`src/rtl/ula_pkg.sv`:
```
// Shared ALU operation codes, opcode constants and encoder used by issuer and controller.
// Keeping encode_op here means both ends of the opcode link always agree.
package ula_pkg;

  localparam logic [3:0] OP_INVALID = 4'h0;
  localparam logic [3:0] OP_ADD     = 4'h1;
  localparam logic [3:0] OP_SUB     = 4'h2;
  localparam logic [3:0] OP_MUL     = 4'h3;
  localparam logic [3:0] OP_DIV     = 4'h4;
  localparam logic [3:0] OP_MOD     = 4'h5;
  localparam logic [3:0] OP_AND     = 4'h6;
  localparam logic [3:0] OP_OR      = 4'h7;
  localparam logic [3:0] OP_XOR     = 4'h8;
  localparam logic [3:0] OP_NOT     = 4'h9;
  localparam logic [3:0] OP_NOR     = 4'hA;
  localparam logic [3:0] OP_NAND    = 4'hB;
  localparam logic [3:0] OP_XNOR    = 4'hC;

  localparam logic [7:0] OPC_NONE = 8'h00;
  localparam logic [7:0] OPC_ADD  = 8'h01;
  localparam logic [7:0] OPC_SUB  = 8'h02;
  localparam logic [7:0] OPC_MUL  = 8'h03;
  localparam logic [7:0] OPC_DIV  = 8'h04;
  localparam logic [7:0] OPC_MOD  = 8'h05;
  localparam logic [7:0] OPC_AND  = 8'h06;
  localparam logic [7:0] OPC_OR   = 8'h07;
  localparam logic [7:0] OPC_XOR  = 8'h08;
  localparam logic [7:0] OPC_NOT  = 8'h09;
  localparam logic [7:0] OPC_NOR  = 8'h0A;
  localparam logic [7:0] OPC_NAND = 8'h0B;
  localparam logic [7:0] OPC_XNOR = 8'h0C;

  typedef enum logic {
    IDLE  = 1'b0,
    ISSUE = 1'b1
  } issue_state_t;

  function automatic logic op_is_valid(input logic [3:0] op);
    return (op >= OP_ADD) && (op <= OP_XNOR);
  endfunction

  function automatic logic [7:0] encode_op(input logic [3:0] op);
    case (op)
      OP_ADD:  return OPC_ADD;
      OP_SUB:  return OPC_SUB;
      OP_MUL:  return OPC_MUL;
      OP_DIV:  return OPC_DIV;
      OP_MOD:  return OPC_MOD;
      OP_AND:  return OPC_AND;
      OP_OR:   return OPC_OR;
      OP_XOR:  return OPC_XOR;
      OP_NOT:  return OPC_NOT;
      OP_NOR:  return OPC_NOR;
      OP_NAND: return OPC_NAND;
      OP_XNOR: return OPC_XNOR;
      default: return OPC_NONE;
    endcase
  endfunction

endpackage

```
`src/rtl/sync_fifo.sv`:
```
// Synchronous FIFO with extra pointer MSB for full/empty disambiguation and a sync clear.
// Push while full and pop while empty are ignored; clear beats push/pop.
module sync_fifo #(
  parameter int DEPTH = 4,
  parameter int WIDTH = 24
) (
  input  logic                     clk,
  input  logic                     rst_n,
  input  logic                     i_clear,
  input  logic                     i_push,
  input  logic                     i_pop,
  input  logic [WIDTH-1:0]         i_wdat,
  output logic [WIDTH-1:0]         o_rdat,
  output logic                     o_full,
  output logic                     o_empty,
  output logic [$clog2(DEPTH):0]   o_level
);

  localparam int AW = $clog2(DEPTH);

  logic [AW:0]      r_wptr;
  logic [AW:0]      r_rptr;
  logic [WIDTH-1:0] r_mem [DEPTH];
  logic             w_push;
  logic             w_pop;

  assign o_full  = (r_wptr[AW] != r_rptr[AW]) && (r_wptr[AW-1:0] == r_rptr[AW-1:0]);
  assign o_empty = (r_wptr == r_rptr);
  assign o_level = r_wptr - r_rptr;
  assign o_rdat  = r_mem[r_rptr[AW-1:0]];
  assign w_push  = i_push && !o_full && !i_clear;
  assign w_pop   = i_pop && !o_empty && !i_clear;

  always_ff @(posedge clk or negedge rst_n) begin
    if (!rst_n) begin
      r_wptr <= '0;
      r_rptr <= '0;
    end else if (i_clear) begin
      r_wptr <= '0;
      r_rptr <= '0;
    end else begin
      if (w_push) r_wptr <= r_wptr + 1'b1;
      if (w_pop)  r_rptr <= r_rptr + 1'b1;
    end
  end

  // Storage needs no reset: entries are only read between valid pointers.
  always_ff @(posedge clk) begin
    if (w_push) r_mem[r_wptr[AW-1:0]] <= i_wdat;
  end

endmodule

```
`src/rtl/ula_instr_issuer.sv`:
```
// Encodes ALU requests into 8-bit opcodes, buffers them and issues them over valid/ready.
// Invalid ops are accepted but dropped with a one-cycle err_invalid pulse; flush empties everything.
module ula_instr_issuer
  import ula_pkg::*;
#(
  parameter int DATA_W = 8,
  parameter int DEPTH  = 4,
  parameter int CNT_W  = 16
) (
  input  logic                    clk,
  input  logic                    rst_n,
  input  logic                    in_valid,
  output logic                    in_ready,
  input  logic [3:0]              in_op,
  input  logic [DATA_W-1:0]       in_a,
  input  logic [DATA_W-1:0]       in_b,
  input  logic                    flush,
  output logic                    out_valid,
  input  logic                    out_ready,
  output logic [7:0]              out_opcode,
  output logic [DATA_W-1:0]       out_a,
  output logic [DATA_W-1:0]       out_b,
  output logic                    err_invalid,
  output logic [CNT_W-1:0]        issued_count,
  output logic [$clog2(DEPTH):0]  level
);

  localparam int FW = 8 + 2 * DATA_W;

  issue_state_t      r_state;
  issue_state_t      w_state_nxt;
  logic [7:0]        r_opcode;
  logic [DATA_W-1:0] r_a;
  logic [DATA_W-1:0] r_b;
  logic              r_err;
  logic [CNT_W-1:0]  r_cnt;
  logic              w_full;
  logic              w_empty;
  logic [FW-1:0]     w_rdat;
  logic              w_accept;
  logic              w_push;
  logic              w_load;
  logic              w_hs;

  assign in_ready     = !w_full && !flush;
  assign w_accept     = in_valid && in_ready;
  assign w_push       = w_accept && op_is_valid(in_op);
  assign w_hs         = out_valid && out_ready;
  assign out_valid    = (r_state == ISSUE);
  assign out_opcode   = r_opcode;
  assign out_a        = r_a;
  assign out_b        = r_b;
  assign err_invalid  = r_err;
  assign issued_count = r_cnt;

  sync_fifo #(
    .DEPTH (DEPTH),
    .WIDTH (FW)
  ) u_fifo (
    .clk     (clk),
    .rst_n   (rst_n),
    .i_clear (flush),
    .i_push  (w_push),
    .i_pop   (w_load),
    .i_wdat  ({encode_op(in_op), in_a, in_b}),
    .o_rdat  (w_rdat),
    .o_full  (w_full),
    .o_empty (w_empty),
    .o_level (level)
  );

  always_ff @(posedge clk or negedge rst_n) begin
    if (!rst_n) r_state <= IDLE;
    else        r_state <= w_state_nxt;
  end

  always_comb begin
    w_state_nxt = r_state;
    if (flush) begin
      w_state_nxt = IDLE;
    end else begin
      case (r_state)
        IDLE:    if (!w_empty) w_state_nxt = ISSUE;
        ISSUE:   if (out_ready && w_empty) w_state_nxt = IDLE;
        default: w_state_nxt = IDLE;
      endcase
    end
  end

  // Output register reloads whenever it is free (IDLE) or being drained this edge.
  always_comb begin
    w_load = 1'b0;
    if (!flush) begin
      case (r_state)
        IDLE:    w_load = !w_empty;
        ISSUE:   w_load = out_ready && !w_empty;
        default: w_load = 1'b0;
      endcase
    end
  end

  always_ff @(posedge clk or negedge rst_n) begin
    if (!rst_n) begin
      r_opcode <= '0;
      r_a      <= '0;
      r_b      <= '0;
      r_err    <= 1'b0;
      r_cnt    <= '0;
    end else begin
      if (w_load) {r_opcode, r_a, r_b} <= w_rdat;
      r_err <= w_accept && !op_is_valid(in_op);
      if (w_hs) r_cnt <= r_cnt + 1'b1;
    end
  end

endmodule

```
`config.mk`:
```
export PLATFORM = ihp-sg13g2
export DESIGN_NAME = ula_instr_issuer
export DESIGN_NICKNAME = d
export VERILOG_FILES = /design/src/rtl/ula_pkg.sv /design/src/rtl/sync_fifo.sv /design/src/rtl/ula_instr_issuer.sv
export SDC_FILE = /design/constraint.sdc
export NUM_CORES = 1
export LEC_CHECK = 0
export BUFFER_PORTS_ARGS = -buffer_cell sg13g2_buf_2
export CAP_MARGIN = 20
export CORE_UTILIZATION = 46
export CTS_CLUSTER_DIAMETER = 50
export DETAILED_ROUTE_END_ITERATION = 8
export HOLD_SLACK_MARGIN = 0.1
export PLACE_DENSITY_LB_ADDON = 0.05
export RECOVER_POWER = 25
export SLEW_MARGIN = 20
export SYNTH_ARGS = -nofsm -noshare
export SYNTH_HDL_FRONTEND = slang
export SYNTH_SLANG_ARGS = --single-unit
export TNS_END_PERCENT = 1
```
`constraint.sdc`:
```
create_clock -name clk -period 2.2 [get_ports clk]
set_clock_uncertainty 0.1 [all_clocks]
set_input_delay 0.44 -clock clk [delete_from_list [all_inputs] [get_ports clk]]
set_output_delay 0.44 -clock clk [all_outputs]
set_load 0.02 [all_outputs]
```
==> out/qor.csv, run 1 <==
stage;metric;value;unit
synthesis;synth_seq_area_share;59.3;%
synthesis;synth.distinct_cells;28;
global_route;grt_max_degree;17;
timing;timing.final.crit_share;82.7;%
timing;relSlewSlack;83.2;%
final_layout;final_cells;590;
synthesis;avgSynthCellArea;27.0;um^2
synthesis;postSynthCellCount;379;
floorplan;die_w;184;um
worst_setup_path;worst_setup_path_end_kind;primary output;
detailed_routing;num_vias;3286;
clocking;cts_buffers;49;
final_layout;antenna_cells;0;
detailed_routing;vias_per_cell;5.57;
floorplan;num_rows;39;
floorplan;start_util;46.7;%
synthesis;synth_area;10200;um^2
run;cap_violations;0;
clocking;htreeDepth;5;
timing;setup_violations;0;
placed_design;port_buffers;66;
placed_design;routabilityCongestion;0.467;
clocking;cts.hold.buffers_added;0;
final_layout;final_common_cell;dfrbpq_1;
placed_design;dp_cells;537;
final_layout;nets;613;
clocking;root_buffer;buf_8;
detailed_routing;routed-wl-metal4;46;um
final_layout;syn2layout_area_growth;25.2;%
worst_setup_path;critPathKind;reg2out;
synthesis;synth.area.top_cells;dfrbpq_1 59%, mux2_1 18%, mux4_1 7.4%;
floorplan;nWellTaps;0;
status;status;finished with violations;
timing;worst_pin_slew;0.422;ns
clocking;cts_resized;0;
synthesis;synth_top_area_share;59.3;%
timing;max_freq;0.550;GHz
detailed_routing;finalWirelength;16500;um
pwr;ir_drop;14800;uV
timing;drv_slew;0;
worst_setup_path;start_kind;flop;
final_layout;final_layout_size_suffix_gt1_share;21.0;%
floorplan;fp.dieH;184;um
synthesis;ys_seq_elements;124;
global_route;grt_pass1_wl;25700;um
detailed_routing;metal3WireLength;7240;um
synthesis;yosysTopAreaCell;dfrbpq_1;
global_route;antenna_found_initial;0;
synthesis;yosysWarnings;1;
detailed_routing;wl_metal2;9180;um
clocking;path_clk_slew;0.02;ns
detailed_routing;drc;0;
timing;timing.hold.ws;0.178;ns
clocking;clk_latency;0.37;ns
final_layout;final_cell_mix;124 x dfrbpq_1, 104 x mux2_1, 80 x tiehi, 69 x buf_2, 34 x buf_8;
clocking;cts_tree;built;
detailed_routing;wire_per_inst;27.9;um
detailed_routing;detail-route-antenna-nets;0;
timing;finalCriticalPeriod;1.82;ns
clocking;cts_setup_buffers;0;
timing;rsz0062_at_grt;false;
clocking;cts.path.max_buffers;3;
clocking;cts.sinks;124;
floorplan;dieArea;33900;um^2
floorplan;ioPinCount;71;
min_path;hold_class;reg2reg;
timing;drv_fanout;1;
detailed_routing;drt_iter0_drc;100;
timing;hold_violations;0;
global_route;globalRouteOverflowTotal;0;
pwr;p_leak;0.667;uW
floorplan;core;21900;um^2
worst_setup_path;cp_data_required_time;1.66;ns
worst_setup_path;cp.arrival;1.28;ns
pwr;p_per_area;668;nW/um^2
global_route;grt_usage;6.86;%
placed_design;dp.final_hpwl;11900;um
worst_setup_path;critPathMaxFanout;6;
detailed_routing;drt_first_pass_iters;4;
status;violations;max-fanout violations;
timing;tns;0;ns
global_route;grt_pass1_vias;3680;
## worst max-delay path, cell delays in order (launching register included)
cell and delay [ns]:
dfrbpq_1 0.21, xor2_1 0.15, nor3_2 0.24, buf_1 0.17
nor2_1 0.05, buf_2 0.10
## synth_stat cells, drive strengths merged
cell / number
mux2: 104
nand2b: 5
or3: 3
dfrbpq: 124
nand4: 4
tiehi: 1
nand3: 5
xnor2: 16
inv: 8
or4: 3
xor2: 6
tielo: 1
and2: 3
nor3: 7
nor2b: 5
nor2: 11
a21oi: 4
nand2: 11
o21ai: 4
or2: 2
mux4: 20
nor4: 6
buf: 26
## power breakdown
part           switching (uW)  internal [uW]
clock network             846           2160
logic                     574            815
registers                 231           3940
## through the flow
stage          instance area [um^2]  utilization [%]  setup slack, ns  total power (uW)
2_1_floorplan                 10800                -            0.715              5200
3_3_place_gp                  11300             51.5            0.343              5590
3_5_place_dp                  11300             51.5            0.336              5610
4_1_cts                       12800             58.5            0.332              8640
5_1_grt                       12800             58.4            0.254              8900
6_report                      12800             58.4            0.382              8560
## cells by family (layout without fill, tap and decap cells)
kind of cell | Yosys count | after routing | synth area share (%)
compound gates | 8 | 8 | 0.709
xor+xnor | 22 | 22 | 3.12
buf+inv | 34 | 163 | 4.59
flops | 124 | 124 | 59.3
mux | 124 | 124 | 25.9
other cells | 2 | 84 | 0.142
simple gates | 65 | 65 | 6.27
## final cells by class
type,count,area (um^2)
fillers,1092,9120
clock inverters,4,21.8
clock buffers,49,1500
multi-input cells,219,3680
tie cells,84,610
inverters,8,43.5
flip-flops and latches,124,6070
repair buffers,102,889
## path summary, 6_finish.rpt
check / start / endpoint / slack [ns] / cells past startpoint
setup / recovery: u_fifo.r_rptr[0] / in_ready / 0.38 / 5
hold / removal: issued_count[15] / issued_count[15] / 0.18 / 1
setup reg to reg: u_fifo.r_rptr[0] / out_b[3] / 0.50 / 5
hold reg to reg: issued_count[15] / issued_count[15] / 0.18 / 1
max in group asynchronous: rst_n / issued_count[15] / 1.17 / 3
min in group asynchronous: rst_n / out_opcode[1] / 0.26 / 1
## routing by layer
layer | track usage, % | share of wire, % | vias to the layer above
Metal2 | 17.0 | 56 | 1455
Metal4 | 0 | 0.28 | 0
Metal5 | 0 | 0 | -
Metal1 | - | - | 1820
Metal3 | 11.1 | 44 | 11
## sequential cells by signal (all words and copies together) (netlist names)
register       count
out_valid          1
out_a              8
u_fifo.r_mem      80
out_b              8
out_opcode         4
err_invalid        1
u_fifo.r_rptr      3
u_fifo.r_wptr      3
issued_count      16
Note: power is estimated with default switching activity, not from simulation.
==> run 2: changes to the inputs <==
==> constraint.sdc (replaced) <==
create_clock -name clk -period 1.59 [get_ports clk]
set_clock_uncertainty 0.1 [all_clocks]
set_input_delay 0.318 -clock clk [delete_from_list [all_inputs] [get_ports clk]]
set_output_delay 0.318 -clock clk [all_outputs]
set_load 0.02 [all_outputs]
==> out/qor.csv, run 2 (synthesis gave the netlist of run 1 again) <==
stage;metric;value;unit
detailed_routing;drt_iter0_drc;103;
placed_design;port_buffers;66;
floorplan;ioPinCount;71;
worst_setup_path;start_kind;flop;
detailed_routing;wire_per_inst;26.9;um
status;status;finished with violations;
final_layout;final_cell_mix;123 x dfrbpq_1, 104 x mux2_1, 80 x tiehi, 73 x buf_2, 39 x buf_8;
global_route;globalRouteOverflowTotal;0;
worst_setup_path;crit_chain;buf_8 -> nand2b_1 -> nor2_2 -> o21ai_1 -> xnor2_1 -> buf_2;
clocking;cts_tree;built;
final_layout;syn2layout_area_growth;29.8;%
timing;timing.hold.ws;0.114;ns
floorplan;core;21900;um^2
detailed_routing;num_vias;3375;
timing;drv_slew;0;
clocking;root_buffer;buf_8;
worst_setup_path;reg2regPathDepth;6;
timing;max_freq;0.638;GHz
worst_setup_path;cp.arrival;1.15;ns
floorplan;dieArea;33900;um^2
timing;finalCriticalPeriod;1.57;ns
floorplan;num_rows;39;
worst_setup_path;rr_endpoint;u_fifo.r_mem[1][10];
detailed_routing;metal3WireLength;7410;um
placed_design;place_area;11400;um^2
worst_setup_path;critPathSlowestCell;dfrbpq_2;
global_route;grt_pass1_vias;3843;
global_route;antenna_found_initial;0;
clocking;cts.sinks;124;
pwr;p_per_area;896;nW/um^2
timing;relSlewSlack;82.0;%
worst_setup_path;critPathMaxFanout;8;
timing;hold_violations;0;
final_layout;finish.instance_area;13300;um^2
detailed_routing;detail-route-antenna-nets;0;
floorplan;die_w;184;um
clocking;cts.path.max_buffers;3;
worst_setup_path;cp_data_required_time;1.17;ns
worst_setup_path;endpoint;level[2];
detailed_routing;wl_metal2;9020;um
worst_setup_path;cp-startpoint;u_fifo.r_wptr[0];
pwr;p_leak;0.653;uW
placed_design;dp.final_hpwl;12000;um
worst_setup_path;r2r_setup_slack;0.09;ns
clocking;htreeDepth;5;
floorplan;fp.dieH;184;um
clocking;cts_buffers;49;
worst_setup_path;reg2reg_from;u_fifo.r_rptr[0];
final_layout;register_area;6080;um^2
final_layout;fin_util;60.6;%
global_route;grt_pass1_wl;26300;um
timing;timing.final.crit_share;98.6;%
placed_design;routabilityCongestion;0.466;
final_layout;fill_cells;1044;
final_layout;multi_input_area;3690;um^2
detailed_routing;drt_first_pass_iters;4;
detailed_routing;vias_per_cell;5.48;
detailed_routing;finalWirelength;16600;um
final_layout;largest_reg_flops;80;
min_path;hold_class;in2reg;
detailed_routing;drc;0;
timing;setup_violations;0;
detailed_routing;routed-wl-metal4;130;um
final_layout;final_common_cell;dfrbpq_1;
global_route;grt_max_degree;17;
global_route;grt_usage;6.89;%
final_layout;antenna_cells;0;
timing;drv_fanout;1;
timing;worst_pin_slew;0.451;ns
pwr;ir_drop;7810;uV
final_layout;final_layout_size_suffix_gt1_share;22.7;%
status;violations;max-fanout violations;
clocking;clk_latency;0.36;ns
run;cap_violations;0;
clocking;path_clk_slew;0.02;ns
worst_setup_path;critPathMaxStageDelay;0.19;ns
worst_setup_path;critPathKind;reg2out;
timing;rsz0062_at_grt;true;
worst_setup_path;worst_setup_path_end_kind;primary output;
final_layout;nets;639;
floorplan;nWellTaps;0;
floorplan;start_util;46.7;%
[run 2: layout make-up]
| type | instances | share of cell area, % |
|---|---|---|
| clock inverter | 4 | 0.164 |
| timing repair buffer | 128 | 10.2 |
| multi-input combinational | 219 | 27.7 |
| inverter | 8 | 0.328 |
| tie | 84 | 4.59 |
| clock buffer | 49 | 11.3 |
| sequential | 124 | 45.7 |
[run 2: power breakdown]
part / internal, uW / switching, uW
registers: 5450 / 332
logic: 1190 / 796
clock network: 2980 / 1160
[run 2: routing by layer]
metal	vias to the layer above	part of all wire, %	GRT usage, %
Metal5	-	0	0
Metal4	0	0.79	0
Metal3	15	45	11.3
Metal2	1489	54	16.9
Metal1	1871	-	-
[run 2: worst min-delay path by stage]
| stage | start | end | slack (ns) | cells after the start |
|---|---|---|---|---|
| finish | flush | u_fifo.r_wptr[0] | 0.11 | 3 |
| global route | flush | u_fifo.r_wptr[0] | 0.13 | 3 |
| CTS | flush | u_fifo.r_wptr[0] | 0.10 | 3 |
| detailed placement | issued_count[15] | issued_count[15] | 0.18 | 1 |
| global placement | issued_count[15] | issued_count[15] | 0.17 | 1 |
| floorplan | u_fifo.r_mem[1][0] | u_fifo.r_mem[1][0] | 0.20 | 1 |
[run 2: stage by stage]
step	std cells	setup TNS, ns	total power (uW)	worst slack [ns]
after floorplan	461	0	7190	0.126
after global placement	542	0	7760	0.0749
after detailed placement	542	0	7790	0.0543
after CTS	616	0	12000	0.000124
after global routing	616	-0.190	12400	-0.0689
final	616	0	11900	0.0225
[run 2: timing repair]
item | in CTS | in global routing
setup buffers | 4 | 0
gates resized for setup | 5 | 7
pin swaps | 4 | 0
hold endpoints to repair | 66 | 0
endpoints found under the setup margin | 2 | 30
hold buffers | 17 | 0
[run 2: critical path: cells and delay by family, from the launching register on]
kind | cells | cell delay (ns)
flip-flops | 1 | 0.19
AND/OR/NAND/NOR | 2 | 0.19
AO/OA/AOI/OAI | 1 | 0.08
buffers and inverters | 2 | 0.21
XOR/XNOR | 1 | 0.11
==> run 3: changes to the inputs <==
--- a/config.mk
+++ b/config.mk
@@ -7,7 +7,7 @@
 export LEC_CHECK = 0
 export BUFFER_PORTS_ARGS = -buffer_cell sg13g2_buf_2
 export CAP_MARGIN = 20
-export CORE_UTILIZATION = 46
+export CORE_UTILIZATION = 40
 export CTS_CLUSTER_DIAMETER = 50
 export DETAILED_ROUTE_END_ITERATION = 8
 export HOLD_SLACK_MARGIN = 0.1
==> out/qor.csv, run 3 (synthesis gave the netlist of run 1 again) <==
stage;metric;value;unit
worst_setup_path;critPathMaxFanout;3;
worst_setup_path;start_kind;flop;
timing;tns;0;ns
worst_setup_path;crit_chain;buf_8 -> nand2b_2 -> nor2_2 -> o21ai_1 -> xnor2_1 -> buf_2;
global_route;busiest_layer;Metal2;
pwr;ir_drop;7980;uV
final_layout;largest_reg_flops;80;
timing;max_freq;0.651;GHz
worst_setup_path;rr_endpoint;u_fifo.r_mem[3][14];
global_route;globalRouteOverflowTotal;0;
detailed_routing;drt_iter0_drc;163;
timing;relSlewSlack;85.1;%
timing;hold_violations;0;
worst_setup_path;critPathKind;reg2out;
timing;worst_pin_slew;0.373;ns
min_path;holdPathStages;4;
status;status;finished with violations;
worst_setup_path;cp_data_required_time;1.17;ns
final_layout;final_layout_size_suffix_gt1_share;23.2;%
pwr;p_leak;0.807;uW
clocking;htreeDepth;5;
detailed_routing;wire_per_inst;27.2;um
timing;timing.final.crit_share;96.5;%
timing;timing.hold.ws;0.143;ns
detailed_routing;detail-route-antenna-nets;0;
clocking;cts.path.max_buffers;3;
detailed_routing;vias_per_cell;5.50;
final_layout;fill_cells;1310;
worst_setup_path;reg2regPathDepth;6;
worst_setup_path;critPathMaxStageDelay;0.19;ns
global_route;grt_max_degree;17;
timing;drv_fanout;1;
final_layout;syn2layout_area_growth;31.0;%
floorplan;core;24700;um^2
run;cap_violations;0;
detailed_routing;routed-wl-metal4;25;um
floorplan;ioPinCount;71;
floorplan;num_rows;41;
timing;setup_ws;0.0549;ns
detailed_routing;wl_metal2;9180;um
timing;drv_slew;0;
min_path;whs_endpoint;u_fifo.r_wptr[1];
status;violations;max-fanout violations;
worst_setup_path;r2r_setup_slack;0.13;ns
final_layout;antenna_cells;0;
placed_design;dp.final_hpwl;12000;um
global_route;antenna_found_initial;0;
worst_setup_path;worst_setup_path_end_kind;primary output;
global_route;grt_util_metal2;15.5;%
detailed_routing;drc;0;
placed_design;routabilityCongestion;0.476;
floorplan;start_util;41.5;%
timing;rsz0062_at_grt;true;
clocking;root_buffer;buf_8;
timing;setup_violations;0;
worst_setup_path;critPathSlowestCell;dfrbpq_2;
detailed_routing;metal3WireLength;7670;um
detailed_routing;finalWirelength;16900;um
global_route;grt_pass1_vias;3868;
global_route;grt_usage;6.25;%
final_layout;final_cell_mix;120 x dfrbpq_1, 104 x mux2_1, 80 x tiehi, 69 x buf_2, 45 x buf_8;
min_path;hold_class;in2reg;
pwr;p_per_area;890;nW/um^2
worst_setup_path;critPathTopFamily;flip-flops;
detailed_routing;drt_first_pass_iters;4;
final_layout;nets;643;
placed_design;post-place-ws;0.000973;ns
clocking;cts.sinks;124;
floorplan;dieArea;38000;um^2
final_layout;final_common_cell;dfrbpq_1;
floorplan;fp.dieH;195;um
floorplan;nWellTaps;0;
global_route;grtUsagemetal4;0;%
placed_design;port_buffers;66;
clocking;path_clk_slew;0.02;ns
clocking;cts_buffers;49;
clocking;cts_tree;built;
timing;finalCriticalPeriod;1.54;ns
clocking;clk_latency;0.38;ns
min_path;min-delay-start;in_valid;
floorplan;die_w;195;um
global_route;grt_pass1_wl;26700;um
worst_setup_path;critPathBufInv;2;
detailed_routing;num_vias;3408;
worst_setup_path;reg2reg_from;u_fifo.r_rptr[1];
worst_setup_path;cp.arrival;1.12;ns
global_route;use_metal3;10.1;%
-- run 3: where the power goes --
group          switching [uW]  internal, uW
Combinational             808          1220
Sequential                326          5450
Clock                    1160          2980
-- run 3: stage by stage --
step,area (um^2),total power [uW],instances,util (%)
6_report,13400,11900,620,54.3
5_1_grt,13400,12500,620,54.3
4_1_cts,13400,12100,619,54.3
3_5_place_dp,11500,7820,543,46.7
3_3_place_gp,11500,7790,543,46.7
2_1_floorplan,10800,7190,461,-
-- run 3: tightest hold or removal path, stage by stage --
cell,delay [ns]
buf_2,0.07
nand2_1,0.04
nor3_1,0.04
mux2_1,0.09
-- run 3: area by class of cell --
type / count / area (um^2) / share of cell area, %
inverter: 8 / 43.5 / 0.325
tie: 84 / 610 / 4.54
timing repair buffer: 132 / 1460 / 10.9
multi-input combinational: 219 / 3690 / 27.5
clock inverter: 4 / 21.8 / 0.162
clock buffer: 49 / 1500 / 11.2
sequential: 124 / 6080 / 45.3
-- run 3: worst max path at each step --
| stage | slack, ns | to | start | depth (start not counted) |
|---|---|---|---|---|
| floorplan | 0.13 | u_fifo.r_mem[0][18] | u_fifo.r_rptr[0] | 7 |
| global placement | 0.02 | u_fifo.r_mem[0][9] | in_op[1] | 8 |
| detailed placement | 0.001 | u_fifo.r_mem[0][11] | in_op[2] | 8 |
| CTS | 0.007 | level[2] | u_fifo.r_wptr[0] | 6 |
| global route | -0.07 | level[2] | u_fifo.r_wptr[0] | 6 |
| finish | 0.05 | level[2] | u_fifo.r_wptr[0] | 6 |
-- run 3: layer usage --
| metal | part of all wire [%] | vias to the layer above |
|---|---|---|
| Metal2 | 54 | 1515 |
| Metal3 | 45 | 10 |
| Metal4 | 0.15 | 0 |
| Metal1 | - | 1883 |
| Metal5 | 0 | - |
-- run 3: repair_timing --
action / CTS / global route
setup endpoints to repair: 2 / 9
setup buffers: 5 / 1
pin swaps: 4 / 2
cloned: 0 / 0
hold endpoints to repair: 67 / 0
resized for setup: 7 / 6
hold buffers: 18 / 0
